### config.mk
export PLATFORM = ihp-sg13g2
export DESIGN_NAME = alu_exec_flat
export DESIGN_NICKNAME = d
export VERILOG_FILES = /design/src/rtl/alu_exec_if.sv /design/src/rtl/alu_exec.sv /design/src/flat_wrapper.sv
export SDC_FILE = /design/constraint.sdc
export NUM_CORES = 1
export LEC_CHECK = 0
export BUFFER_PORTS_ARGS = -buffer_cell sg13g2_buf_2
export CORE_AREA = 18 18 269 272
export CTS_CLUSTER_DIAMETER = 30
export CTS_CLUSTER_SIZE = 7
export DETAILED_ROUTE_END_ITERATION = 10
export DIE_AREA = 0 0 287 290
export PLACE_DENSITY = 0.78
export SYNTH_ARGS = -nofsm -noshare
export SYNTH_HDL_FRONTEND = slang
export SYNTH_SLANG_ARGS = --single-unit
### constraint.sdc
create_clock -name clk -period 4.5 [get_ports clk]
set_input_delay 0.9 -clock clk [delete_from_list [all_inputs] [get_ports clk]]
set_output_delay 0.9 -clock clk [all_outputs]
set_load 0.005 [all_outputs]
### src/rtl/alu_exec_if.sv
// alu_exec_if
//   Handshake and data bundle between an ALU-control producer and the
//   alu_exec execution unit.
//   Ports (signals):
//     in_valid      producer -> alu   command/operands valid
//     in_ready      alu -> producer   alu can take a command this cycle
//     ctrl_command  producer -> alu   4-bit operation code
//     operand_a/b   producer -> alu   WIDTH-bit operands
//     out_valid     alu -> producer   one-cycle pulse, result/flags updated
//     result        alu -> producer   WIDTH-bit result, held between pulses
//     zero          alu -> producer   result == 0
//     overflow      alu -> producer   arithmetic overflow flag
//     busy          alu -> producer   multiply in progress
//   Modports: master (producer side), slave (alu side).
interface alu_exec_if #(
   parameter int WIDTH = 32
);
   logic             in_valid;
   logic             in_ready;
   logic [3:0]       ctrl_command;
   logic [WIDTH-1:0] operand_a;
   logic [WIDTH-1:0] operand_b;
   logic             out_valid;
   logic [WIDTH-1:0] result;
   logic             zero;
   logic             overflow;
   logic             busy;

   modport master (
      output in_valid, ctrl_command, operand_a, operand_b,
      input  in_ready, out_valid, result, zero, overflow, busy
   );

   modport slave (
      input  in_valid, ctrl_command, operand_a, operand_b,
      output in_ready, out_valid, result, zero, overflow, busy
   );
endinterface

### src/rtl/alu_exec.sv
// alu_exec
//   Execution ALU. ADD/SUB/AND/OR (and unknown codes, executed as ADD)
//   finish in one cycle; MUL is an iterative shift-add multiplier taking
//   WIDTH iterations, during which in_ready is low.
//   Ports:
//     clk   single clock, all state on posedge
//     rst   synchronous active-high reset
//     bus   alu_exec_if slave modport (handshake, operands, result, flags)
module alu_exec #(
   parameter int         WIDTH  = 32,
   parameter logic [3:0] OP_ADD = 4'd0,
   parameter logic [3:0] OP_SUB = 4'd1,
   parameter logic [3:0] OP_MUL = 4'd2,
   parameter logic [3:0] OP_AND = 4'd3,
   parameter logic [3:0] OP_OR  = 4'd4
) (
   input logic     clk,
   input logic     rst,
   alu_exec_if.slave bus
);
   localparam int              CW   = (WIDTH > 1) ? $clog2(WIDTH) : 1;
   localparam logic [CW-1:0]   LAST = CW'(WIDTH - 1);

   typedef enum logic {S_IDLE, S_MUL} state_t;

   state_t             state_reg, state_next;
   logic               in_ready_int;
   logic               busy_int;
   logic               accept;
   logic               mul_last;

   logic [2*WIDTH-1:0] acc_reg;
   logic [2*WIDTH-1:0] mcand_reg;
   logic [WIDTH-1:0]   mplier_reg;
   logic [CW-1:0]      cnt_reg;
   logic [2*WIDTH-1:0] acc_next;

   logic               out_valid_reg;
   logic [WIDTH-1:0]   result_reg;
   logic               zero_reg;
   logic               overflow_reg;

   logic [WIDTH-1:0]   alu_res;
   logic               alu_ov;

   assign accept   = bus.in_valid & in_ready_int;
   assign mul_last = (state_reg == S_MUL) && (cnt_reg == LAST);

   // ---------------- FSM: state register ----------------
   always_ff @(posedge clk) begin
      if (rst) state_reg <= S_IDLE;
      else     state_reg <= state_next;
   end

   // ---------------- FSM: next state ----------------
   always_comb begin
      state_next = state_reg;
      case (state_reg)
         S_IDLE:  if (accept && bus.ctrl_command == OP_MUL) state_next = S_MUL;
         S_MUL:   if (mul_last) state_next = S_IDLE;
         default: state_next = S_IDLE;
      endcase
   end

   // ---------------- FSM: outputs ----------------
   always_comb begin
      in_ready_int = 1'b0;
      busy_int     = 1'b0;
      case (state_reg)
         S_IDLE:  in_ready_int = 1'b1;
         S_MUL:   busy_int     = 1'b1;
         default: in_ready_int = 1'b1;
      endcase
   end

   // ---------------- single-cycle operations ----------------
   // Unknown codes fall through to ADD. MUL never reaches this path's
   // result registers because its accept is steered to the multiplier.
   always_comb begin
      alu_res = '0;
      alu_ov  = 1'b0;
      case (bus.ctrl_command)
         OP_SUB: begin
            alu_res = bus.operand_a - bus.operand_b;
            // Operands of differing sign whose result sign differs from a.
            alu_ov  = (bus.operand_a[WIDTH-1] != bus.operand_b[WIDTH-1]) &&
                      (alu_res[WIDTH-1] != bus.operand_a[WIDTH-1]);
         end
         OP_AND: alu_res = bus.operand_a & bus.operand_b;
         OP_OR:  alu_res = bus.operand_a | bus.operand_b;
         default: begin
            alu_res = bus.operand_a + bus.operand_b;
            // Operands of equal sign whose result sign differs.
            alu_ov  = (bus.operand_a[WIDTH-1] == bus.operand_b[WIDTH-1]) &&
                      (alu_res[WIDTH-1] != bus.operand_a[WIDTH-1]);
         end
      endcase
   end

   // One shift-add step: add the shifted multiplicand when the current
   // multiplier LSB is set.
   assign acc_next = acc_reg + (mplier_reg[0] ? mcand_reg : '0);

   // ---------------- datapath and result registers ----------------
   always_ff @(posedge clk) begin
      if (rst) begin
         acc_reg       <= '0;
         mcand_reg     <= '0;
         mplier_reg    <= '0;
         cnt_reg       <= '0;
         out_valid_reg <= 1'b0;
         result_reg    <= '0;
         zero_reg      <= 1'b1;
         overflow_reg  <= 1'b0;
      end else begin
         out_valid_reg <= 1'b0;
         if (accept) begin
            if (bus.ctrl_command == OP_MUL) begin
               mcand_reg  <= {{WIDTH{1'b0}}, bus.operand_a};
               mplier_reg <= bus.operand_b;
               acc_reg    <= '0;
               cnt_reg    <= '0;
            end else begin
               result_reg    <= alu_res;
               zero_reg      <= (alu_res == '0);
               overflow_reg  <= alu_ov;
               out_valid_reg <= 1'b1;
            end
         end else if (state_reg == S_MUL) begin
            acc_reg    <= acc_next;
            mcand_reg  <= mcand_reg << 1;
            mplier_reg <= mplier_reg >> 1;
            if (mul_last) begin
               // Final iteration: publish straight from the adder output so
               // the result lands on the same edge that frees in_ready.
               cnt_reg       <= '0;
               result_reg    <= acc_next[WIDTH-1:0];
               zero_reg      <= (acc_next[WIDTH-1:0] == '0);
               overflow_reg  <= |acc_next[2*WIDTH-1:WIDTH];
               out_valid_reg <= 1'b1;
            end else begin
               cnt_reg <= cnt_reg + 1'b1;
            end
         end
      end
   end

   assign bus.in_ready  = in_ready_int;
   assign bus.busy      = busy_int;
   assign bus.out_valid = out_valid_reg;
   assign bus.result    = result_reg;
   assign bus.zero      = zero_reg;
   assign bus.overflow  = overflow_reg;
endmodule

### src/flat_wrapper.sv
// flat-port wrapper written by rule: the top's interface ports become plain ports
module alu_exec_flat 
#(
   parameter int         WIDTH  = 32,
   parameter logic [3:0] OP_ADD = 4'd0,
   parameter logic [3:0] OP_SUB = 4'd1,
   parameter logic [3:0] OP_MUL = 4'd2,
   parameter logic [3:0] OP_AND = 4'd3,
   parameter logic [3:0] OP_OR  = 4'd4
)
  (clk, rst, bus_in_valid, bus_ctrl_command, bus_operand_a, bus_operand_b, bus_in_ready, bus_out_valid, bus_result, bus_zero, bus_overflow, bus_busy);
  alu_exec_if #(.WIDTH(WIDTH)) bus_i ();
  input logic clk;
  input logic rst;
  input wire logic [$bits(bus_i.in_valid)-1:0] bus_in_valid;
  input wire logic [$bits(bus_i.ctrl_command)-1:0] bus_ctrl_command;
  input wire logic [$bits(bus_i.operand_a)-1:0] bus_operand_a;
  input wire logic [$bits(bus_i.operand_b)-1:0] bus_operand_b;
  output wire logic [$bits(bus_i.in_ready)-1:0] bus_in_ready;
  output wire logic [$bits(bus_i.out_valid)-1:0] bus_out_valid;
  output wire logic [$bits(bus_i.result)-1:0] bus_result;
  output wire logic [$bits(bus_i.zero)-1:0] bus_zero;
  output wire logic [$bits(bus_i.overflow)-1:0] bus_overflow;
  output wire logic [$bits(bus_i.busy)-1:0] bus_busy;
  assign bus_i.in_valid = bus_in_valid;
  assign bus_i.ctrl_command = bus_ctrl_command;
  assign bus_i.operand_a = bus_operand_a;
  assign bus_i.operand_b = bus_operand_b;
  assign bus_in_ready = bus_i.in_ready;
  assign bus_out_valid = bus_i.out_valid;
  assign bus_result = bus_i.result;
  assign bus_zero = bus_i.zero;
  assign bus_overflow = bus_i.overflow;
  assign bus_busy = bus_i.busy;
  alu_exec #(.WIDTH(WIDTH), .OP_ADD(OP_ADD), .OP_SUB(OP_SUB), .OP_MUL(OP_MUL), .OP_AND(OP_AND), .OP_OR(OP_OR)) u_core (.clk(clk), .rst(rst), .bus(bus_i));
endmodule
==> results of run 1 <==
-- per-stage QoR --
stage	hold slack [ns]	util, %
5_1_grt	0.311	68.3
6_report	0.293	68.3
3_3_place_gp	0.284	61.6
4_1_cts	0.292	68.3
3_5_place_dp	0.288	61.6
2_1_floorplan	0.275	-
-- Yosys cell counts, types with 14 or more instances --
cell type | count | share of area, %
a21o_1 | 69 | 2.4
a21oi_1 | 320 | 7.8
a221oi_1 | 53 | 2.1
a22oi_1 | 164 | 4.8
and2_1 | 71 | 1.7
buf_1 | 328 | 6.4
buf_2 | 47 | 1.1
buf_8 | 15 | 0.95
dfrbpq_1 | 201 | 26
inv_1 | 89 | 1.3
mux2_1 | 26 | 1.3
nand2_1 | 407 | 7.9
nand2b_1 | 55 | 1.3
nand3_1 | 95 | 2.3
nand3b_1 | 18 | 0.61
nand4_1 | 22 | 0.64
nor2_1 | 392 | 7.6
nor2b_1 | 96 | 2.3
nor3_1 | 72 | 1.8
nor4_1 | 23 | 0.67
o21ai_1 | 278 | 6.8
or2_1 | 61 | 1.5
or4_1 | 14 | 0.55
xnor2_1 | 119 | 4.6
xor2_1 | 59 | 2.3
-- layer usage --
metal	vias up	wire length (um)
Metal4	24	9060
Metal2	10300	42500
Metal5	-	214
Metal1	11300	-
Metal3	1295	35300
-- path summary, 6_finish.rpt --
check,to,from
min,u_core.bus.result[18],u_core.bus.result[18]
min reg2reg,u_core.bus.result[18],u_core.bus.result[18]
max,u_core.bus.overflow,bus_operand_a[3]
max reg2reg,u_core.bus.overflow,u_core.mplier_reg[0]
-- power by group through the flow --
stage	Combinational (mW)	Clock, mW	Sequential, mW
floorplan	0.463	0	2.48
global placement	0.573	0	2.49
detailed placement	0.591	0	2.49
CTS	0.595	3.78	2.47
global route	0.670	3.89	2.47
finish	0.609	3.77	2.47
-- critical path, delay by kind of cell --
family / cells / cell delay (ns)
multiplexers: 1 / 0.19
AND/OR/NAND/NOR: 6 / 1.09
buffers and inverters: 3 / 0.37
AO/OA/AOI/OAI: 10 / 1.75
-- cells in the final DEF, fill, tap and decap left out, types with 5 or more instances in the layout --
| cell type | count |
|---|---|
| buf_2 | 110 |
| nor4_1 | 23 |
| or4_1 | 14 |
| nor3_1 | 72 |
| buf_1 | 306 |
| nor2_1 | 392 |
| nand3b_1 | 18 |
| dfrbpq_1 | 201 |
| xnor2_1 | 119 |
| buf_16 | 81 |
| a21o_1 | 69 |
| nand2b_1 | 55 |
| nand4_1 | 22 |
| or2_1 | 61 |
| inv_2 | 16 |
| nand2_1 | 407 |
| and3_1 | 11 |
| nor4_2 | 5 |
| tiehi | 201 |
| a21oi_1 | 320 |
| nand3_1 | 95 |
| inv_1 | 103 |
| a221oi_1 | 53 |
| and2_1 | 71 |
| and4_1 | 13 |
| o21ai_1 | 278 |
| xor2_1 | 59 |
| mux2_1 | 26 |
| nor2b_1 | 96 |
| a21oi_2 | 6 |
| a22oi_1 | 164 |
| inv_4 | 5 |
| buf_8 | 12 |
| or3_1 | 9 |
-- kinds of logic after synthesis --
group	count (synthesis)
compound gates	891
other cells	1
mux	26
flops	201
simple gates	1371
xor+xnor	178
buf+inv	499
-- cell type report --
class / instances / area [sq um]
clock inverters: 29 / 196
repair buffers: 416 / 3220
fillers: 3283 / 19800
clock buffers: 93 / 3960
tie cells: 201 / 1460
flip-flops and latches: 201 / 9850
multi-input cells: 2466 / 23500
inverters: 95 / 535
==> impl_metrics.py, run 1 <==
metrics = {
    "sta": {
        "fin_skew_ns": 0.00879,
        "period_needed_ns": 4.05,
        "worst_pin_slew_ns": 0.502,
        "maxSlewHeadroom_pct": 80.0,
        "slew_violations": 0,
        "drv_fanout": 1,
        "fin_ws_ns": 0.447,
        "finalCritPeriodShare_pct": 90.1,
        "rsz0062_at_grt": "false",
        "hold_viol": 0,
        "max_freq_mhz": 247,
        "setup_viol": 0,
        "finalSetupTns_ns": 0,
    },
    "placed_design": {
        "gp_congestion": 0.525,
        "place_ws_ns": 0.124,
        "place_area_sq_mm": 0.0385,
        "dp_cells": 3379,
        "port_buffers": 107,
        "dp_hpwl_um": 68600,
    },
    "layout": {
        "drive_gt1_share_pct": 6.94,
        "nets": 3529,
        "layoutNonFillerInstCount": 3501,
        "n_antenna_cell": 0,
        "area_growth_pct": 14.6,
        "fin_area_sq_mm": 0.0427,
    },
    "synthesis": {
        "postSynthCellCount": 3167,
        "synth_compound_area_share_pct": 24.0,
        "synth_mux_area_share_pct": 1.27,
        "synth_xor_area_share_pct": 6.94,
        "yosys.area_share.simple_pct": 30.8,
        "synth_comb_area_leader": "simple AND/OR/NAND/NOR gates",
        "ys_warn_count": 1,
        "synth_cell_types": 40,
        "synth-main-ff-cell": "dfrbpq_1",
        "seq_area_frac_synth_pct": 26.4,
        "ys_ff_latch": 201,
        "synth_area_per_cell_sq_um": 11.8,
        "syn_area_sq_mm": 0.0372,
    },
    "power": {
        "total_leakage_power_nw": 1460,
        "combPwrFrac_pct": 8.9,
        "power.share.clock_pct": 55.0,
        "seqPwrFrac_pct": 36.1,
        "design_power_total_mw": 6.85,
        "power_density_mw_per_mm2": 161,
        "power.internal_mw": 5.50,
        "p_sw_share_pct": 19.7,
        "switching_power_mw": 1.35,
        "ir_worst_vdd_uv": 5670,
    },
    "clocking": {
        "root_buffer": "buf_8",
        "cts_made_buffers": 77,
        "cts.sinks": 201,
        "clk_pin_slew_worst_paths_ns": 0.02,
        "clockBufferDepth": 3,
        "htreeDepth": 4,
        "ctsHoldBuffers": 0,
        "cts_tree": "built",
        "post_cts_resized": 0,
        "worstSkewPairLatency_ns": 0.40,
        "post-cts-setup-buffers": 0,
    },
    "worst_setup_path": {
        "r2r_slack_ns": 0.46,
        "crit_chain": "buf_2 > buf_1 > buf_1 > o21ai_1 > a221oi_1 > or4_1 > a21oi_2 > a22oi_1 > and4_1 > nor3_2 > o21ai_1 > a221oi_1 > nor4_1 > o21ai_1 > a221oi_1 > nor4_2 > o21ai_1 > mux2_1 > and2_1 > a221oi_1",
        "r2r_cells": 19,
        "crit_required_ns": 4.75,
        "startpoint_type": "primary input",
        "critPathKind": "primary input to register",
        "arrival_ns": 4.31,
        "max_stage_delay_ns": 0.36,
        "slowest_stage": "nor4_1",
        "cp-end-kind": "register",
        "cp_max_fo": 7,
    },
    "global_routing": {
        "grt_util_metal3_pct": 19.5,
        "grt_overflow": 0,
        "top_usage_layer": "Metal2",
        "grt_pass1_wl_um": 137000,
        "antenna_found_initial": 0,
        "metal2_usage_pct": 34.2,
        "grt_start_max_net_pins": 17,
        "grt_util_metal4_pct": 1.49,
        "first_global_vias": 21100,
        "grt_util_all_layers_pct": 13.4,
    },
    "run": {
        "maxCapViolations": 0,
    },
    "route": {
        "drt_wl_total_um": 87100,
        "via_count": 22900,
        "via_per_inst": 6.54,
        "drtIter0Drc": 2088,
        "wl_per_cell_um": 24.9,
        "drc": 0,
        "ant_nets": 0,
        "dr.pass1.iters": 5,
    },
    "floorplanning": {
        "initial_utilization_pct": 59.6,
        "rows": 66,
        "n_tap_cell": 0,
        "coreArea_sq_mm": 0.0625,
        "die_x_um": 287,
        "io_pins": 108,
        "die_area_sq_mm": 0.0832,
        "fp.dieH_um": 290,
    },
    "min_path": {
        "hold_class": "register to register",
        "hold_depth": 2,
    },
    "status": {
        "violations": "fanout limit",
        "status": "finished, violations left",
    },
}
(Power assumes the default switching activity.)
==> run 2, diff against run 1 <==
Settings changed: ABC_AREA set to 1, CORE_AREA 18 18 269 272 to 18 18 242 245, DIE_AREA 0 0 287 290 to 0 0 260 263, PLACE_DENSITY 0.78 to 0.79.
Clock period 4.5 ns to 3.9 ns, I/O delays scaled along.
==> impl_metrics.py, run 2 <==
metrics = {
    "route": {
        "wl_metal2_um": 33800,
        "wl_metal3_um": 27300,
        "via_per_inst": 5.84,
        "dr.pass1.iters": 5,
        "drc": 0,
        "drt_wl_total_um": 65500,
        "via_count": 17900,
        "drtIter0Drc": 1382,
        "wl_metal4_um": 4320,
        "wl_per_cell_um": 21.4,
        "ant_nets": 0,
    },
    "synthesis": {
        "synth.top_cell.area_share_pct": 33.2,
        "synth_xor_area_share_pct": 3.86,
        "ys_top_cells_by_area": "dfrbpq_1 (33%), a21oi_1 (12%), nor2_1 (8.3%), nand2_1 (7.5%), inv_1 (7.0%)",
        "synth-main-ff-cell": "dfrbpq_1",
        "ys_ff_latch": 201,
        "synth_cell_types": 34,
        "ys_warn_count": 1,
        "synth_common_cells": "a21oi_1 (382), inv_1 (382), nor2_1 (338)",
        "synth_area_leader_cell": "dfrbpq_1",
        "seq_area_frac_synth_pct": 33.2,
        "postSynthCellCount": 2534,
        "syn_area_sq_mm": 0.0297,
        "synth_compound_area_share_pct": 21.1,
        "yosys.area_share.simple_pct": 30.3,
        "synth_comb_area_leader": "simple AND/OR/NAND/NOR gates",
        "synth_area_per_cell_sq_um": 11.7,
        "synth_mux_area_share_pct": 0,
    },
    "clocking": {
        "cts_made_buffers": 62,
        "cts_tree": "built",
        "root_buffer": "buf_8",
        "worstSkewPairLatency_ns": 0.33,
        "htreeDepth": 3,
        "cts.sinks": 201,
        "clk_pin_slew_worst_paths_ns": 0.02,
        "clockBufferDepth": 3,
    },
    "layout": {
        "nets": 3092,
        "multi_input_area_sq_mm": 0.0165,
        "n_antenna_cell": 0,
        "n_fill_cell": 2418,
        "area_growth_pct": 21.4,
        "layoutNonFillerInstCount": 3059,
        "layout_commonest_cell": "inv_1",
        "regArea_sq_mm": 0.00985,
        "mostFrequentLayoutCells": "inv_1 (391), a21oi_1 (382), nor2_1 (336), nand2_1 (286), buf_1 (246)",
        "drive_gt1_share_pct": 12.5,
    },
    "worst_setup_path": {
        "cp_max_fo": 3,
        "critPathKind": "primary input to register",
        "crit_family": "simple AND/OR/NAND/NOR gates",
        "cp-end-kind": "register",
        "max_stage_delay_ns": 0.13,
        "slowest_stage": "nand3_1",
        "crit_buf_inv": 3,
        "crit_required_ns": 4.11,
        "path_common_cell": "nand2_2",
        "arrival_ns": 3.96,
        "startpoint_type": "primary input",
    },
    "power": {
        "power_density_mw_per_mm2": 194,
        "p_sw_share_pct": 19.5,
        "power.internal_mw": 5.62,
        "combPwrFrac_pct": 9.1,
        "total_leakage_power_nw": 1080,
        "switching_power_mw": 1.36,
        "seqPwrFrac_pct": 41.6,
        "power.share.clock_pct": 49.3,
        "ir_worst_vdd_uv": 5940,
    },
    "placed_design": {
        "dp_hpwl_um": 51400,
        "dp_cells": 2903,
        "gp_congestion": 0.512,
        "port_buffers": 107,
    },
    "floorplanning": {
        "initial_utilization_pct": 59.5,
        "coreArea_sq_mm": 0.0499,
        "io_pins": 108,
        "die_area_sq_mm": 0.0684,
        "rows": 59,
        "die_x_um": 260,
        "n_tap_cell": 0,
        "fp.dieH_um": 263,
    },
    "global_routing": {
        "grt_pass1_wl_um": 103000,
        "grt_overflow": 0,
        "grt_util_all_layers_pct": 12.1,
        "grt_start_max_net_pins": 9,
        "antenna_found_initial": 0,
        "first_global_vias": 16700,
    },
    "sta": {
        "setup_viol": 0,
        "rsz0062_at_grt": "true",
        "fin_skew_ns": 0.0116,
        "max_freq_mhz": 267,
        "period_needed_ns": 3.74,
        "finalCritPeriodShare_pct": 95.9,
        "worst_pin_slew_ns": 0.497,
        "drv_fanout": 0,
        "finalSetupTns_ns": 0,
        "hold_viol": 0,
        "slew_violations": 0,
        "maxSlewHeadroom_pct": 80.2,
    },
    "status": {
        "status": "finished clean",
    },
    "run": {
        "maxCapViolations": 0,
    },
    "min_path": {
        "hold_class": "register to register",
    },
}
==> run 2: changes by cell type after synthesis, moves of 58 or more <==
| cell | before | now |
|---|---|---|
| nor2b_1 | 96 | 19 |
| nand2_2 | 0 | 103 |
| nand2_1 | 407 | 308 |
| a22oi_1 | 164 | 68 |
| inv_1 | 89 | 382 |
| buf_1 | 328 | 111 |
| a21o_1 | 69 | 11 |
| o21ai_1 | 278 | 171 |
| or2_1 | 61 | 0 |
| a21oi_1 | 320 | 382 |
==> run 2: worst min-delay path, delay by kind of cell (launching register included) <==
| family | cells | cell delay [ns] |
|---|---|---|
| AOI/OAI and AO/OA | 1 | 0.05 |
| and+or+nand+nor | 1 | 0.03 |
| DFF | 1 | 0.18 |
==> run 2: cells by family after synthesis <==
kind of cell / Yosys count
AND/OR/NAND/NOR: 1073
buffers and inverters: 523
AO/OA/AOI/OAI: 657
flip-flops: 201
XOR/XNOR: 79
other: 1
==> run 2: routing by layer <==
layer   up-vias  global-route usage [%]  share of wire (%)
Metal1     9174                       -                  -
Metal2     7972                    31.2                 52
Metal3      727                    18.3                 42
Metal4        5                   0.515                6.6
Metal5        -                       0              0.029
==> run 2: path summary, 6_finish.rpt <==
| kind | from | end | depth (start not counted) | slack, ns |
|---|---|---|---|---|
| worst max-delay path | bus_operand_b[1] | u_core.bus.overflow | 44 | 0.16 |
| worst min-delay path | u_core.cnt_reg[2] | u_core.cnt_reg[2] | 2 | 0.29 |
| worst min register to register | u_core.cnt_reg[2] | u_core.cnt_reg[2] | 2 | 0.29 |
| worst max register to register | u_core.mplier_reg[0] | u_core.bus.overflow | 45 | 0.17 |
==> run 2: repair_timing <==
item                                    in CTS  in global routing
pin swaps                                    0                 37
setup buffers                                0                 54
hold buffers                                 0                  0
resized for setup                            1                 37
endpoints found under the setup margin       1                  6
cloned                                       0                  0
==> run 2: power groups by stage <==
stage | registers (mW) | clock network (mW) | logic (mW)
4_1_cts | 2.90 | 3.45 | 0.607
6_report | 2.90 | 3.44 | 0.637
5_1_grt | 2.91 | 3.55 | 0.711
3_3_place_gp | 2.92 | 0 | 0.588
2_1_floorplan | 2.91 | 0 | 0.427
3_5_place_dp | 2.92 | 0 | 0.602
==> run 2: area by class of cell <==
| class | count | area share, % |
|---|---|---|
| Timing Repair Buffer | 358 | 7.91 |
| Clock buffer | 78 | 8.54 |
| Sequential cell | 201 | 27.3 |
| Inverter | 388 | 5.92 |
| Tie cell | 201 | 4.04 |
| Multi-Input combinational cell | 1809 | 45.8 |
| Clock inverter | 24 | 0.488 |
==> run 2: through the flow <==
| stage | hold WS [ns] | area, sq um | total power [mW] | utilization [%] | worst slack, ns |
|---|---|---|---|---|---|
| global placement | 0.275 | 32200 | 3.51 | 64.6 | 0.00594 |
| global route | 0.305 | 36100 | 7.17 | 72.3 | -0.128 |
| finish | 0.292 | 36100 | 6.98 | 72.3 | 0.158 |
| floorplan | 0.265 | 31200 | 3.34 | - | 0.337 |
| CTS | 0.291 | 35500 | 6.96 | 71.2 | 0.0659 |
| detailed placement | 0.284 | 32200 | 3.52 | 64.6 | -0.0687 |
==> run 3, diff against run 2 <==
Settings changed: CELL_PAD_IN_SITES_DETAIL_PLACEMENT set to 0, CELL_PAD_IN_SITES_GLOBAL_PLACEMENT set to 2, CORE_AREA 18 18 242 245 to 18 18 299 302, DIE_AREA 0 0 260 263 to 0 0 317 320, PLACE_DENSITY 0.79 to 0.88.
==> impl_metrics.py, run 3 (same netlist as run 2, synthesis figures left out) <==
metrics = {
    "floorplanning": {
        "coreArea_sq_mm": 0.0784,
        "fp.dieH_um": 320,
        "io_pins": 108,
        "die_x_um": 317,
        "rows": 74,
        "n_tap_cell": 0,
        "die_area_sq_mm": 0.101,
        "initial_utilization_pct": 37.9,
    },
    "route": {
        "drc": 0,
        "via_per_inst": 5.53,
        "via_count": 17300,
        "drtIter0Drc": 967,
        "wl_per_cell_um": 22.4,
        "dr.pass1.iters": 5,
        "drt_wl_total_um": 70100,
        "ant_nets": 0,
    },
    "worst_setup_path": {
        "arrival_ns": 4.02,
        "slowest_stage": "nor2b_2",
        "setup.worst_path.end": "u_core.bus.zero",
        "r2r_cells": 46,
        "r2r-end": "u_core.bus.overflow",
        "worstSetupStartpoint": "bus_operand_a[1]",
        "cp_max_fo": 3,
        "cp-end-kind": "register",
        "r2r_slack_ns": 0.22,
        "path_common_cell": "nand2_2",
        "crit_required_ns": 4.09,
        "critPathKind": "primary input to register",
        "max_stage_delay_ns": 0.14,
        "startpoint_type": "primary input",
        "r2r_start": "u_core.mplier_reg[0]",
    },
    "power": {
        "total_leakage_power_nw": 2720,
        "power.share.clock_pct": 58.3,
        "power.internal_mw": 6.93,
        "design_power_total_mw": 8.56,
        "p_sw_share_pct": 19.1,
        "seqPwrFrac_pct": 34.0,
        "power_density_mw_per_mm2": 226,
        "combPwrFrac_pct": 7.8,
        "switching_power_mw": 1.63,
        "ir_worst_vdd_uv": 6120,
    },
    "run": {
        "maxCapViolations": 0,
    },
    "sta": {
        "max_freq_mhz": 261,
        "worst_pin_slew_ns": 0.370,
        "fin_skew_ns": 0.0116,
        "hold_viol": 0,
        "period_needed_ns": 3.83,
        "rsz0062_at_grt": "true",
        "finalSetupTns_ns": 0,
        "maxSlewHeadroom_pct": 85.2,
        "drv_fanout": 1,
        "setup_viol": 0,
        "slew_violations": 0,
        "finalCritPeriodShare_pct": 98.1,
    },
    "layout": {
        "multi_input_area_sq_mm": 0.0165,
        "layout_commonest_cell": "inv_1",
        "mostFrequentLayoutCells": "inv_1 (408), a21oi_1 (378), nor2_1 (332), nand2_1 (298), buf_1 (275)",
        "final_core_util_pct": 48.3,
        "drive_gt1_share_pct": 12.8,
        "n_antenna_cell": 0,
        "regArea_sq_mm": 0.00985,
        "n_fill_cell": 4896,
        "nets": 3147,
        "area_growth_pct": 27.5,
    },
    "clocking": {
        "cts.sinks": 201,
        "clk_pin_slew_worst_paths_ns": 0.02,
        "htreeDepth": 4,
        "cts_made_buffers": 88,
        "worstSkewPairLatency_ns": 0.32,
        "root_buffer": "buf_16",
        "ctsHoldBuffers": 0,
        "clockBufferDepth": 3,
        "cts_tree": "built",
    },
    "global_routing": {
        "antenna_found_initial": 1,
        "grt_start_max_net_pins": 17,
        "top_usage_layer": "Metal2",
        "grt_util_metal4_pct": 0,
        "grt_util_all_layers_pct": 9.04,
        "grt_pass1_wl_um": 111000,
        "first_global_vias": 17600,
        "grt_util_metal3_pct": 15.2,
        "grt_overflow": 0,
        "metal2_usage_pct": 21.5,
    },
    "status": {
        "violations": "fanout limit",
        "status": "finished, violations left",
    },
    "placed_design": {
        "gp_congestion": 0.501,
        "dp_hpwl_um": 57200,
        "port_buffers": 107,
    },
    "min_path": {
        "hold_depth": 2,
        "hold_class": "register to register",
    },
}
[run 3: changes by cell type in the layout (fill, tap and decap cells not counted), moves of 3 or more]
cell	previous run	this run
buf_16	58	98
buf_1	246	275
inv_1	391	408
nand2_1	286	298
nand2_2	125	113
buf_8	22	11
a21oi_1	382	378
a21oi_2	6	10
inv_2	13	9
nor2_1	336	332
nor2_2	11	15
inv_4	8	5
nor3_1	62	59
nor3_2	2	5
[run 3: worst min-delay path by stage]
stage                            startpoint                end
after global placement    u_core.cnt_reg[2]  u_core.cnt_reg[2]
after global routing      u_core.cnt_reg[2]  u_core.cnt_reg[2]
after CTS                 u_core.cnt_reg[2]  u_core.cnt_reg[2]
final                     u_core.cnt_reg[2]  u_core.cnt_reg[2]
after floorplan           u_core.cnt_reg[2]  u_core.cnt_reg[2]
after detailed placement  u_core.cnt_reg[2]  u_core.cnt_reg[2]
[run 3: layout make-up]
class                   instances  share of cell area [%]
flip-flops and latches        201                    26.0
inverters                     388                    5.63
multi-input cells            1809                    43.6
clock buffers                 107                    12.2
tie cells                     201                    3.85
repair buffers                387                    8.10
clock inverters                34                   0.546
[run 3: critical path, delay by kind of cell]
family	cells	cell delay [ns]
and+or+nand+nor	36	2.67
AOI/OAI and AO/OA	4	0.43
buffers and inverters	3	0.14
[run 3: per-stage QoR]
stage	hold slack (ns)	cells	setup WS, ns	area (sq um)
finish	0.288	3127	0.0749	37900
global route	0.312	3127	-0.241	37900
CTS	0.289	3100	0.0152	37500
detailed placement	0.285	2959	-0.207	32700
global placement	0.275	2959	-0.113	32700
floorplan	0.265	2734	0.337	31200
[run 3: power by group through the flow]
| stage | clock network [mW] | registers [mW] | logic, mW |
|---|---|---|---|
| floorplan | 0 | 2.91 | 0.427 |
| global placement | 0 | 2.92 | 0.636 |
| detailed placement | 0 | 2.92 | 0.641 |
| CTS | 5.02 | 2.91 | 0.644 |
| global route | 5.14 | 2.91 | 0.757 |
| finish | 4.99 | 2.91 | 0.666 |
[run 3: routing by layer]
layer   vias to the layer above  wire length, um
Metal2                     7685            35800
Metal5                        -               44
Metal3                      315            32000
Metal1                     9289                -
Metal4                        4             2160
[run 3: what timing repair did]
item | 4_1_cts | 5_1_grt
gates resized for setup | 1 | 30
setup buffers | 0 | 27
setup endpoints to repair | 1 | 7
pin swaps | 0 | 15
gates cloned | 0 | 0
